## src/rtl/dm_ctrl_pkg.sv

```systemverilog
`default_nettype none
// ============================================================================
// Module      : dm_ctrl_pkg
// Description : Shared types and constants for the data-memory port arbiter.
//               Holds the sequencer state encoding, the port indices and the
//               memory bus widths.
// Revision    : 1.0 - initial release
// ============================================================================
package dm_ctrl_pkg;

    typedef enum logic [1:0] {
        IDLE   = 2'd0,
        ACCESS = 2'd1,
        RESP   = 2'd2
    } state_t;

    localparam int PORT_CPU  = 0;
    localparam int PORT_IO   = 1;

    localparam int DM_ADDR_W = 32;
    localparam int DM_DATA_W = 32;

endpackage : dm_ctrl_pkg
`default_nettype wire

```

## src/rtl/rr_arb2.sv

```systemverilog
`default_nettype none
// ============================================================================
// Module      : rr_arb2
// Description : Two-requester round-robin arbiter (combinational).
//               A lone requester always wins; on a tie the port that did not
//               win most recently is granted.
// Ports       : req[1:0]   in  - per-port request
//               last       in  - index of the most recently granted port
//               grant[1:0] out - one-hot grant (all zero when idle)
//               valid      out - at least one port requests
// Revision    : 1.0 - initial release
// ============================================================================
module rr_arb2
    import dm_ctrl_pkg::*;
(
    input  logic [1:0] req,
    input  logic       last,
    output logic [1:0] grant,
    output logic       valid
);

    always_comb begin
        grant = req;
        if (req == 2'b11) begin
            grant = 2'b00;
            if (last) begin
                grant[PORT_CPU] = 1'b1;
            end else begin
                grant[PORT_IO]  = 1'b1;
            end
        end
    end

    assign valid = |req;

endmodule : rr_arb2
`default_nettype wire

```

## src/rtl/dm_port_arbiter.sv

```systemverilog
`default_nettype none
// ============================================================================
// Module      : dm_port_arbiter
// Description : Shares the single-ported data memory between the CPU
//               load/store unit (port 0) and the I/O/DMA engine (port 1).
//               One word access at a time: arbitrate, strobe the memory,
//               capture read data, then pulse a one-cycle acknowledge.
// Ports       : clk, reset_n          - clock, async active-low reset
//               req/wr[1:0]           - per-port request and op (1 = write)
//               addr0/1, wdata0/1     - per-port address and write data
//               ack[1:0], err, rdata  - completion pulse, status, read word
//               dm_cs/dm_rd/dm_wr     - memory strobes
//               dm_addr, dm_din       - memory address and write data
//               dm_dout, mrdy         - memory read data and read-ready
// Revision    : 1.0 - initial release
// ============================================================================
module dm_port_arbiter
    import dm_ctrl_pkg::*;
#(
    parameter int TIMEOUT = 15
)
(
    input  logic                 clk,
    input  logic                 reset_n,
    input  logic [1:0]           req,
    input  logic [1:0]           wr,
    input  logic [DM_ADDR_W-1:0] addr0,
    input  logic [DM_ADDR_W-1:0] addr1,
    input  logic [DM_DATA_W-1:0] wdata0,
    input  logic [DM_DATA_W-1:0] wdata1,
    output logic [1:0]           ack,
    output logic                 err,
    output logic [DM_DATA_W-1:0] rdata,
    output logic                 dm_cs,
    output logic                 dm_rd,
    output logic                 dm_wr,
    output logic [DM_ADDR_W-1:0] dm_addr,
    output logic [DM_DATA_W-1:0] dm_din,
    input  logic [DM_DATA_W-1:0] dm_dout,
    input  logic                 mrdy
);

    // Counter value seen in the last ACCESS cycle before a read gives up.
    localparam logic [7:0] c_TIMEOUT_LAST = 8'(TIMEOUT - 1);

    state_t               r_state;
    state_t               w_state_nxt;
    logic                 r_last;
    logic                 r_port;
    logic                 r_wr;
    logic                 r_err;
    logic [7:0]           r_tcnt;
    logic [DM_ADDR_W-1:0] r_addr;
    logic [DM_DATA_W-1:0] r_wdata;
    logic [DM_DATA_W-1:0] r_rdata;

    logic [1:0]           w_grant;
    logic                 w_gnt_valid;
    logic                 w_gnt_port;
    logic [DM_ADDR_W-1:0] w_sel_addr;
    logic [DM_DATA_W-1:0] w_sel_wdata;
    logic                 w_sel_wr;
    logic                 w_misaligned;
    logic                 w_latch;
    logic                 w_rd_capture;
    logic                 w_timeout;

    rr_arb2 u_arb (
        .req   (req),
        .last  (r_last),
        .grant (w_grant),
        .valid (w_gnt_valid)
    );

    assign w_gnt_port   = w_grant[PORT_IO];
    assign w_sel_addr   = w_grant[PORT_CPU] ? addr0  : addr1;
    assign w_sel_wdata  = w_grant[PORT_CPU] ? wdata0 : wdata1;
    assign w_sel_wr     = w_grant[PORT_CPU] ? wr[PORT_CPU] : wr[PORT_IO];
    assign w_misaligned = |w_sel_addr[1:0];

    // Next-state and sequencing decisions.
    always_comb begin
        w_state_nxt  = r_state;
        w_latch      = 1'b0;
        w_rd_capture = 1'b0;
        w_timeout    = 1'b0;
        case (r_state)
            IDLE: begin
                if (w_gnt_valid) begin
                    w_latch     = 1'b1;
                    // Misaligned accesses never touch the memory.
                    w_state_nxt = w_misaligned ? RESP : ACCESS;
                end
            end
            ACCESS: begin
                if (r_wr) begin
                    w_state_nxt = RESP;
                end else if (mrdy) begin
                    w_rd_capture = 1'b1;
                    w_state_nxt  = RESP;
                end else if (r_tcnt >= c_TIMEOUT_LAST) begin
                    w_timeout   = 1'b1;
                    w_state_nxt = RESP;
                end
            end
            RESP:    w_state_nxt = IDLE;
            default: w_state_nxt = IDLE;
        endcase
    end

    // Outputs decode from state so that an asynchronous reset drops the
    // strobes immediately, before any clock edge.
    always_comb begin
        dm_cs   = (r_state == ACCESS);
        dm_rd   = (r_state == ACCESS) && !r_wr;
        dm_wr   = (r_state == ACCESS) &&  r_wr;
        dm_addr = (r_state == IDLE) ? '0 : r_addr;
        dm_din  = (r_state == IDLE) ? '0 : r_wdata;
        ack     = 2'b00;
        err     = 1'b0;
        if (r_state == RESP) begin
            ack[r_port] = 1'b1;
            err         = r_err;
        end
    end

    assign rdata = r_rdata;

    always_ff @(posedge clk or negedge reset_n) begin
        if (!reset_n) begin
            r_state <= IDLE;
            r_last  <= 1'b1;
            r_port  <= 1'b0;
            r_wr    <= 1'b0;
            r_err   <= 1'b0;
            r_tcnt  <= 8'd0;
            r_addr  <= '0;
            r_wdata <= '0;
            r_rdata <= '0;
        end else begin
            r_state <= w_state_nxt;
            if (w_latch) begin
                r_port  <= w_gnt_port;
                r_last  <= w_gnt_port;
                r_addr  <= w_sel_addr;
                r_wdata <= w_sel_wdata;
                r_wr    <= w_sel_wr;
                r_err   <= w_misaligned;
                r_tcnt  <= 8'd0;
            end
            // Saturating wait counter for reads stalled on mrdy.
            if ((r_state == ACCESS) && !r_wr && !mrdy && (r_tcnt != 8'hFF)) begin
                r_tcnt <= r_tcnt + 8'd1;
            end
            if (w_rd_capture) begin
                r_rdata <= dm_dout;
            end
            if (w_timeout) begin
                r_err <= 1'b1;
            end
        end
    end

endmodule : dm_port_arbiter
`default_nettype wire

```

## config.mk

```make
export PLATFORM = asap7
export DESIGN_NAME = dm_port_arbiter
export DESIGN_NICKNAME = d
export VERILOG_FILES = /design/src/rtl/dm_ctrl_pkg.sv /design/src/rtl/rr_arb2.sv /design/src/rtl/dm_port_arbiter.sv
export SDC_FILE = /design/constraint.sdc
export NUM_CORES = 1
export LEC_CHECK = 0
export CAP_MARGIN = 20
export CORE_MARGIN = 1.5
export CORE_UTILIZATION = 50
export CORNER = TC
export DETAILED_ROUTE_END_ITERATION = 10
export DONT_BUFFER_PORTS = 1
export PLACE_DENSITY_LB_ADDON = 0.25
export SLEW_MARGIN = 0
export SYNTH_ARGS = -nofsm -noshare
export SYNTH_HDL_FRONTEND = slang
export SYNTH_SLANG_ARGS = --single-unit
```

## constraint.sdc

```tcl
# times in ps, capacitances in fF
create_clock -name clk -period 520 [get_ports clk]
set_input_delay 0 -clock clk [delete_from_list [all_inputs] [get_ports clk]]
set_output_delay 0 -clock clk [all_outputs]
set_load 3 [all_outputs]
```

== Word level (Yosys, flattened, before mapping) ==
Index checks and enable logic that the tools add are counted.
Widths: inputs -> output; s select.
Cells by class
  $add $sub $neg: 1
  magnitude comparators: 3
  eq/ne operators: 6
  muxes and demuxes: 31
  reductions and logical operators: 13
Operators by type and width (count)
  $mux 32: 4
  $mux 1: 16
  $mux 8: 2
  $mux 2: 7
  $add 8x1->8 const B: 1
  $ge 8x4->1 const B: 1
  $ne 8x8->1 const B: 1
  $logic_and 1x1->1: 5
  $eq 2x2->1 const B: 2
  $ne 4x1->1 const B: 1
  $pmux 2 s2: 1
  $reduce_bool 2->1: 2
  $reduce_or 2->1: 2
  $eq 2x1->1 const B: 1
  $logic_not 1->1: 2
  $logic_not 2->1: 1
  $lt 1x2->1 const B: 1
  $ne 2x1->1 const B: 1
  $reduce_and 2->1: 1
  $demux 1 s1: 1
  $ge 1x1->1 const B: 1
Word-level totals
  register bits: 110
  output and inout bits: 102
  logic and storage cells: 63

== Depth between registers and ports, before layout ==
Gate-level depths: netlist of run 1.
  word-level depth: 7
  gate-level depth with buffers: 7

== By module ==
A second synthesis of run 1 with hierarchy kept.
Unflattened totals
  cells, all modules: 646
  area, all modules: 87.684 um2
Modules (own cells, without submodules)
  dm_port_arbiter: times used 1, cells each 642, area each 87.290 um2
  rr_arb2: times used 1, cells each 4, area each 0.394 um2

== Least setup slack after synthesis of run 1 ==
No wires, ideal clock.
  kind: register to register
  start point: register r_tcnt[1]
  end point: register r_tcnt[3]
  setup time: 21.3 ps
  arrival time: 253.4 ps
  data required time: 498.7 ps
  slack: 245.3 ps
  cell stages (with the launch flop): 5
  period minus slack after synthesis: 274.7 ps
  cell sequence: DFFASRHQNx1 -> OR4x2 -> OR5x1 -> AOI21x1 -> AO32x2
Between the ends
  longest elaborated chain between the ends: 3
  elaborated cells between the ends (all ways): 5
  classes of those cells: 1 x add/sub; 1 x eq/ne; 1 x mux; 2 x reduce/logical
Ends and longest elaborated chain
  start, declared: RTL line dm_port_arbiter.sv:52  | logic [7:0] r_tcnt;
  start signal, assigned: RTL line dm_port_arbiter.sv:153  | r_tcnt <= r_tcnt + 8'd1;
  branches (longest 3 deep; another with $add 8x1->8)
Parallel ways; which one is timed is not known.
A chain may end at the register's enable or synchronous reset.

== Final worst setup path of run 1 ==
  start point: register r_state[1]
  end point: output port dm_din[30]
Between the ends
  longest elaborated chain between the ends: 2
Ends and longest elaborated chain
  start, declared: RTL line dm_port_arbiter.sv:46  | state_t r_state;
  start signal, assigned: RTL line dm_port_arbiter.sv:141  | r_state <= w_state_nxt;
  $logic_not 2->1: RTL line dm_port_arbiter.sv:118  | dm_din = (r_state == IDLE) ? '0 : r_wdata;
  $mux 32: RTL line dm_port_arbiter.sv:118
  end, declared: RTL line dm_port_arbiter.sv:38  | output logic [DM_DATA_W-1:0] dm_din,
No other way between the ends.

==> out/metrics.yaml, run 1 <==
run_status:
  violations: "negative hold slack, max-slew violations"
  outcome: "finished, violations left"
global_routing:
  grt_max_degree: 111
  grt_pass1_vias: 6672
  grt-ovfl-total: 0
  grt_pass1_wl_um: 3520
  groute.usage.overall_pct: 10.3
final_layout:
  final_core_utilization_pct: 71.2
  final_nets: 1274
  final_cell_area_um2: 123
  fillers: 778
  final_cell_mix: "BUFx2 (368), DFFASRHQNx1 (110), TIEHIx1 (110)"
  layoutNonFillerInstCount: 1208
  syn2layout_area_growth_pct: 38.2
  regArea_um2: 41.7
  multi_input_area_um2: 41.0
  insertedDiodeCount: 0
  final_common_cell: "BUFx2"
  drive_gt1_share_pct: 43.0
floorplanning:
  ioPinCount: 269
  fp.dieW_um: 16.3
  die_area_um2: 266
  die_h_um: 16.3
  initial_core_util_pct: 51.5
  core-area_um2: 172
  rows: 48
sta:
  fin_ws_ps: 121
  setup_tns_ps: 0
  finalCritPeriodShare_pct: 76.7
  timing.fmax_ghz: 2.51
  tightest_slew_ps: 332
  rsz0062_at_grt: "no"
  holdWs_ps: -8.45
  skew_ps: 6.37
  setup_viol: 0
  maxSlewViolCount: 19
  post-route-min-period_ps: 399
  hold_violations: 63
  relSlewSlack_pct: -3.82
place:
  place_inst: 822
  io_buffers: 0
  dpl.hpwl_um: 1570
  pre_cts_ws_ps: 205
  place.gp.congestion: 0.562
  dpl-instance-area_um2: 93.3
worst_setup_path:
  crit_fanout: 68
  cp.required_ps: 520
  critPathMaxStageDelay_ps: 86
  cp-start-kind: "flop"
  crit_path_end_kind: "output pin"
  crit_type: "reg -> out"
  critPathSlowestCell: "DFFASRHQNx1"
  cp.arrival_ps: 399
  reg2reg_depth: 7
  crit_chain: "AND2x2 -> BUFx6f -> NOR2x1"
cts:
  cts_setup_buffers: 0
  clock_sinks: 110
  clockRootBuffer: "BUFx4"
  cts_buffers: 9
  cts_tree: "built"
  cts.clk_slew.worst_paths_ps: 35
  htreeDepth: 3
  clk_path_buf_depth: 2
  clk_latency_ps: 70
route:
  vias_per_cell: 6.82
  drt_pass1_iterations: 4
  antenna_left: 0
  drc: 0
  totalWireLength_um: 2700
  vias: 8240
  drt_iter0_drc: 176
  routedWlPerCell_um: 2.24
logic_synthesis:
  synth.largest_area_cell: "DFFASRHQNx1"
  ys_warn_count: 1
  synth.avg_cell_area_um2: 0.134
  synth_top_area_share_pct: 47.0
  postSynthCellCount: 662
  synth.yosys.seq_area_share_pct: 47.0
  synth.area.top_cells: "DFFASRHQNx1 (47%), AO21x1 (10%), NOR2x1 (9.9%), OA21x2 (7.8%), NAND2x1 (7.1%)"
  ys_types: 27
  ys_ff_latch: 110
  syn_area_um2: 88.7
power_and_ir_drop:
  powerDensity_nw_per_um2: 11700
  vdd_drop_max_uv: 3930
  power_mw: 1.44
  power.static_leakage_nw: 83.2
min_path:
  hold_path.class: "in -> reg"
  holdPathStages: 3
flow_run:
  cap_viol_max_count: 0
==> state kept, by name, summed over array words and instances (netlist names) <==
register and cells:
r_port 1, r_err 1, r_state 2, rdata 32
r_last 1, r_tcnt 8, r_wr 1, r_wdata 32
r_addr 32
==> timing repair <==
action | in CTS | in global routing
setup endpoints to repair | 0 | 0
hold buffers | 168 | 202
endpoints found under the hold margin | 219 | 107
==> where the power goes <==
| part | switching (mW) | leakage [nW] | internal [mW] |
|---|---|---|---|
| combinational | 0.395 | 61.1 | 0.381 |
| clock | 0.0970 | 2.08 | 0.0413 |
| sequential | 0.104 | 20.1 | 0.420 |
| total | 0.596 | 83.2 | 0.842 |
==> critical path: cells and delay by family (launching register included) <==
kind | cells | cell delay [ps]
buffers and inverters | 1 | 34
AND/OR/NAND/NOR | 2 | 105
flip-flops | 1 | 86
==> per-layer routing <==
layer	vias up	routed length (µm)	global-route usage (%)
M1	2962	-	-
M2	4282	775	21.1
M3	811	1320	19.7
M4	185	361	3.68
M5	0	246	6.38
M6	0	0	0
M7	-	0	0
==> worst paths after layout <==
path,from,end,slack (ps)
worst max-delay path,r_state[1],dm_din[30],121
worst min-delay path,mrdy,r_err,-8
worst max register to register,r_state[0],rdata[0],147
worst min register to register,r_tcnt[7],r_tcnt[7],77
max in group asynchronous,reset_n,r_last,446
min in group asynchronous,reset_n,r_addr[6],3
==> area by class of cell <==
| class | count | area share [%] |
|---|---|---|
| well taps | 96 | 2.28 |
| repair buffers | 377 | 22.9 |
| flip-flops and latches | 110 | 34.0 |
| tie cells | 110 | 3.92 |
| multi-input cells | 450 | 33.5 |
| inverters | 49 | 1.75 |
| clock inverters | 7 | 0.987 |
| clock buffers | 9 | 0.749 |
==> cells by family (layout without fill, tap and decap cells) <==
kind of cell,Yosys count,in the layout,share of synthesized area (%)
AO/OA/AOI/OAI,186,186,20.0
buffers and inverters,101,442,6.72
flip-flops,110,110,47.0
other,1,110,0.0493
AND/OR/NAND/NOR,264,264,26.3
==> synthesized netlist by cell type, drive strengths merged <==
library cell	number
AO32	2
OA21	68
OR4	2
NAND2	72
OAI21	1
AO22	1
AOI21	2
AO21	107
OA211	3
INV	49
AND5	2
AND3	71
OR3	3
OR2	1
OR5	2
AO221	1
DFFASRHQN	110
AND4	4
AND2	7
NOR2	100
TIEHI	1
BUF	52
OA22	1
Note: power is estimated with default switching activity, not from simulation.
==> run 2: changes to the inputs <==
- clock period: 520 -> 360 ps (I/O delays scaled with it)
==> out/metrics.yaml, run 2 (synthesis gave the netlist of run 1 again) <==
run_status:
  outcome: "finished, violations left"
  violations: "negative hold slack"
floorplanning:
  fp.dieW_um: 16.3
  ioPinCount: 269
  die_h_um: 16.3
  rows: 48
  initial_core_util_pct: 51.5
  die_area_um2: 266
  core-area_um2: 172
route:
  vias_per_cell: 6.79
  routedWlPerCell_um: 2.21
  drt_pass1_iterations: 4
  drc: 0
  totalWireLength_um: 2680
  wl_m4_um: 362
  antenna_left: 0
  dr.max_layer_used: "M5"
  vias: 8233
  m3_length_um: 1330
  drt_iter0_drc: 242
  routedLengthm2_um: 770
sta:
  setup_viol: 0
  maxSlewViolCount: 0
  holdWs_ps: -15.6
  tightest_slew_ps: 285
  skew_ps: 5.85
  finalCritPeriodShare_pct: 93.1
  rsz0062_at_grt: "no"
  hold_violations: 52
  post-route-min-period_ps: 335
  timing.fmax_ghz: 2.98
  setup_tns_ps: 0
  relSlewSlack_pct: 10.8
power_and_ir_drop:
  powerDensity_nw_per_um2: 16800
  power.static_leakage_nw: 84.3
  vdd_drop_max_uv: 5460
cts:
  clock_sinks: 110
  cts_setup_buffers: 0
  clk_latency_ps: 69
  holdBufCountCts: 171
  cts.clk_slew.worst_paths_ps: 33
  htreeDepth: 3
  clk_path_buf_depth: 2
  clockRootBuffer: "BUFx4"
  cts_buffers: 9
  cts_tree: "built"
global_routing:
  grt_pass1_wl_um: 3470
  groute.usage.overall_pct: 10.1
  grt_pass1_vias: 6699
  grt-ovfl-total: 0
  grt_max_degree: 111
final_layout:
  final_cell_mix: "BUFx2 (372), DFFASRHQNx1 (110), TIEHIx1 (110)"
  syn2layout_area_growth_pct: 39.0
  drive_gt1_share_pct: 43.2
  final_common_cell: "BUFx2"
  multi_input_area_um2: 41.0
  insertedDiodeCount: 0
  regArea_um2: 41.7
  final_cell_area_um2: 123
  final_nets: 1279
  fillers: 755
worst_setup_path:
  crit_fanout: 62
  cp.arrival_ps: 402
  crit_type: "reg -> reg"
  cp.required_ps: 427
  cp-start-kind: "flop"
  crit_path_end_kind: "flop"
place:
  place.gp.congestion: 0.564
  dpl.hpwl_um: 1550
  io_buffers: 0
  dpl-instance-area_um2: 93.8
flow_run:
  cap_viol_max_count: 0
min_path:
  hold_path.class: "in -> reg"
run 2: cell count changes in the layout (fill, tap and decap cells not counted), sizes merged:
| cell | previous run | this run |
|---|---|---|
| BUF | 386 | 392 |
| INV | 54 | 53 |
run 2: path summary, 6_finish.rpt:
path                        startpoint    endpoint  slack (ps)  depth (start not counted)
max                         r_state[0]   rdata[17]          25                          7
min                        dm_dout[28]   rdata[28]         -16                          3
max reg2reg                 r_state[0]   rdata[17]          25                          7
min reg2reg                      r_err       r_err          79                          2
max in group asynchronous      reset_n      r_last         255                          5
min in group asynchronous      reset_n  r_addr[31]          -9                          5
run 2: layout make-up:
| cell class | count | share of cell area [%] |
|---|---|---|
| Clock buffer | 10 | 0.886 |
| Clock inverter | 6 | 0.839 |
| Inverter | 49 | 1.74 |
| Multi-Input combinational cell | 450 | 33.3 |
| Sequential cell | 110 | 33.8 |
| Tap cell | 96 | 2.27 |
| Tie cell | 110 | 3.90 |
| Timing Repair Buffer | 382 | 23.3 |
run 2: critical path: stages, from the launching register on:
cell and delay, ps:
DFFASRHQNx1 79, INVx1 35, AND4x1 42, BUFx10 30, NOR2x1 30, AO21x1 28
BUFx2 21, BUFx2 18
run 2: routing by layer:
metal	vias up	GRT usage, %
M5	0	4.70
M6	0	0
M2	4257	20.0
M3	811	20.7
M4	193	3.81
M1	2972	-
M7	-	0
run 2: stage by stage:
step | instances | setup slack [ps] | util, % | total power, mW
2_1_floorplan | 771 | 85.3 | - | 1.47
3_3_place_gp | 823 | 75.9 | 54.5 | 1.53
3_5_place_dp | 823 | 67.4 | 54.5 | 1.54
4_1_cts | 1010 | 52.2 | 63.1 | 1.89
5_1_grt | 1213 | 29.2 | 71.7 | 2.14
6_report | 1213 | 24.7 | 71.7 | 2.08
run 2: where the power goes:
part | internal [mW] | switching [mW]
Clock | 0.0656 | 0.132
Combinational | 0.547 | 0.574
Sequential | 0.607 | 0.149
==> run 3: changes to the inputs <==
- CORE_ASPECT_RATIO: unset -> 1.75
- CORE_UTILIZATION: 50 -> 57
- GPL_TIMING_DRIVEN: unset -> 0
==> out/metrics.yaml, run 3 (synthesis gave the netlist of run 1 again) <==
sta:
  tightest_slew_ps: 227
  hold_violations: 36
  setup_tns_ps: 0
  maxSlewViolCount: 0
  relSlewSlack_pct: 29.0
  holdWs_ps: -4.61
  setup_viol: 0
  skew_ps: 5.71
  timing.fmax_ghz: 2.88
  post-route-min-period_ps: 347
  finalCritPeriodShare_pct: 96.5
  rsz0062_at_grt: "no"
final_layout:
  final_cell_area_um2: 129
  final_nets: 1352
  final_common_cell: "BUFx2"
  drive_gt1_share_pct: 46.7
  final_cell_mix: "BUFx2 (451), DFFASRHQNx1 (110), TIEHIx1 (110)"
  insertedDiodeCount: 0
  syn2layout_area_growth_pct: 45.3
  layoutNonFillerInstCount: 1310
route:
  vias_per_cell: 6.82
  antenna_left: 0
  wl_m4_um: 499
  drc: 0
  routedWlPerCell_um: 2.38
  drt_iter0_drc: 320
  drt_pass1_iterations: 4
  dr.max_layer_used: "M5"
  m3_length_um: 1590
  vias: 8934
  totalWireLength_um: 3110
  routedLengthm2_um: 825
floorplanning:
  die_area_um2: 242
  die_h_um: 19.5
  rows: 60
  initial_core_util_pct: 58.3
  core-area_um2: 152
  fp.dieW_um: 12.4
  ioPinCount: 269
power_and_ir_drop:
  vdd_drop_max_uv: 6630
  power.static_leakage_nw: 88.4
  powerDensity_nw_per_um2: 16600
place:
  place_inst: 891
  dpl.hpwl_um: 1840
  dpl-instance-area_um2: 97.0
  io_buffers: 0
  place.gp.congestion: 0.587
cts:
  clock_sinks: 110
  cts_buffers: 9
  clockRootBuffer: "BUFx4"
  cts_setup_buffers: 0
  cts.clk_slew.worst_paths_ps: 34
  htreeDepth: 3
  cts_tree: "built"
  clk_latency_ps: 69
  clk_path_buf_depth: 2
worst_setup_path:
  crit_fanout: 10
  cp.required_ps: 414
  crit_type: "reg -> reg"
  cp.arrival_ps: 401
  crit_path_end_kind: "flop"
  cp-start-kind: "flop"
run_status:
  outcome: "finished, violations left"
  violations: "negative hold slack"
global_routing:
  grt-ovfl-total: 0
  groute.usage.overall_pct: 12.2
  grt_pass1_vias: 7178
  grt_max_degree: 111
  grt_pass1_wl_um: 3770
flow_run:
  cap_viol_max_count: 0
min_path:
  hold_path.class: "in -> reg"
-- run 3: changes by cell type in the layout (fill, tap and decap cells not counted) --
cell	delta
CKINVDCx8	+1
INVx8	-1
INVx6	+1
BUFx6f	-2
BUFx10	-1
CKINVDCx5p33	-2
BUFx3	-2
CKINVDCx6p67	+2
BUFx2	+79
BUFx8	-1
BUFx24	-1
-- run 3: power by group --
group          internal [mW]  total, mW  leakage (nW)  switching, mW
clock network         0.0597      0.197          2.07          0.138
logic                  0.567       1.18          66.3          0.608
registers              0.606      0.761          20.1          0.155
-- run 3: cell type report --
cell class,count,area [µm²]
multi-input cells,450,41.0
flip-flops and latches,110,41.7
tie cells,110,4.81
inverters,49,2.14
clock inverters,7,1.39
repair buffers,403,29.6
well taps,120,3.50
clock buffers,9,0.919
fillers,561,23.3
plain buffers,52,3.82
-- run 3: worst paths after layout --
| check | start | endpoint | slack, ps | depth (start not counted) |
|---|---|---|---|---|
| setup reg to reg | r_last | r_addr[20] | 13 | 9 |
| min in group asynchronous | reset_n | rdata[12] | -2 | 5 |
| setup / recovery | r_last | r_addr[20] | 13 | 9 |
| hold / removal | addr0[12] | r_addr[12] | -5 | 5 |
| hold reg to reg | r_err | r_err | 76 | 2 |
| max in group asynchronous | reset_n | r_last | 244 | 5 |
-- run 3: what timing repair did --
action                     4_1_cts  5_1_grt
hold buffers                   184      219
hold endpoints to repair       220      108
setup endpoints to repair        0        0
-- run 3: critical path: stages, from the launching register on --
cell and delay, ps:
DFFASRHQNx1 79, NAND2x1 42, BUFx2 45, BUFx2 41, AND3x1 31, AO21x1 17, BUFx2 18, BUFx2 17
OA21x2 19, BUFx2 17
-- run 3: routing by layer --
layer  GRT usage (%)  vias up
M7                 0        -
M6                 0        0
M5              4.86        0
M4              5.86      185
M3              25.9     1045
M2              23.2     4586
M1                 -     3118
-- run 3: metrics by stage --
stage	utilization [%]	setup WS, ps	power (mW)
after floorplan	-	85.3	1.47
after global placement	63.7	67.4	1.56
after detailed placement	63.7	60.3	1.57
after CTS	74.2	37.1	1.93
after global routing	84.7	9.71	2.19
final	84.7	12.8	2.13
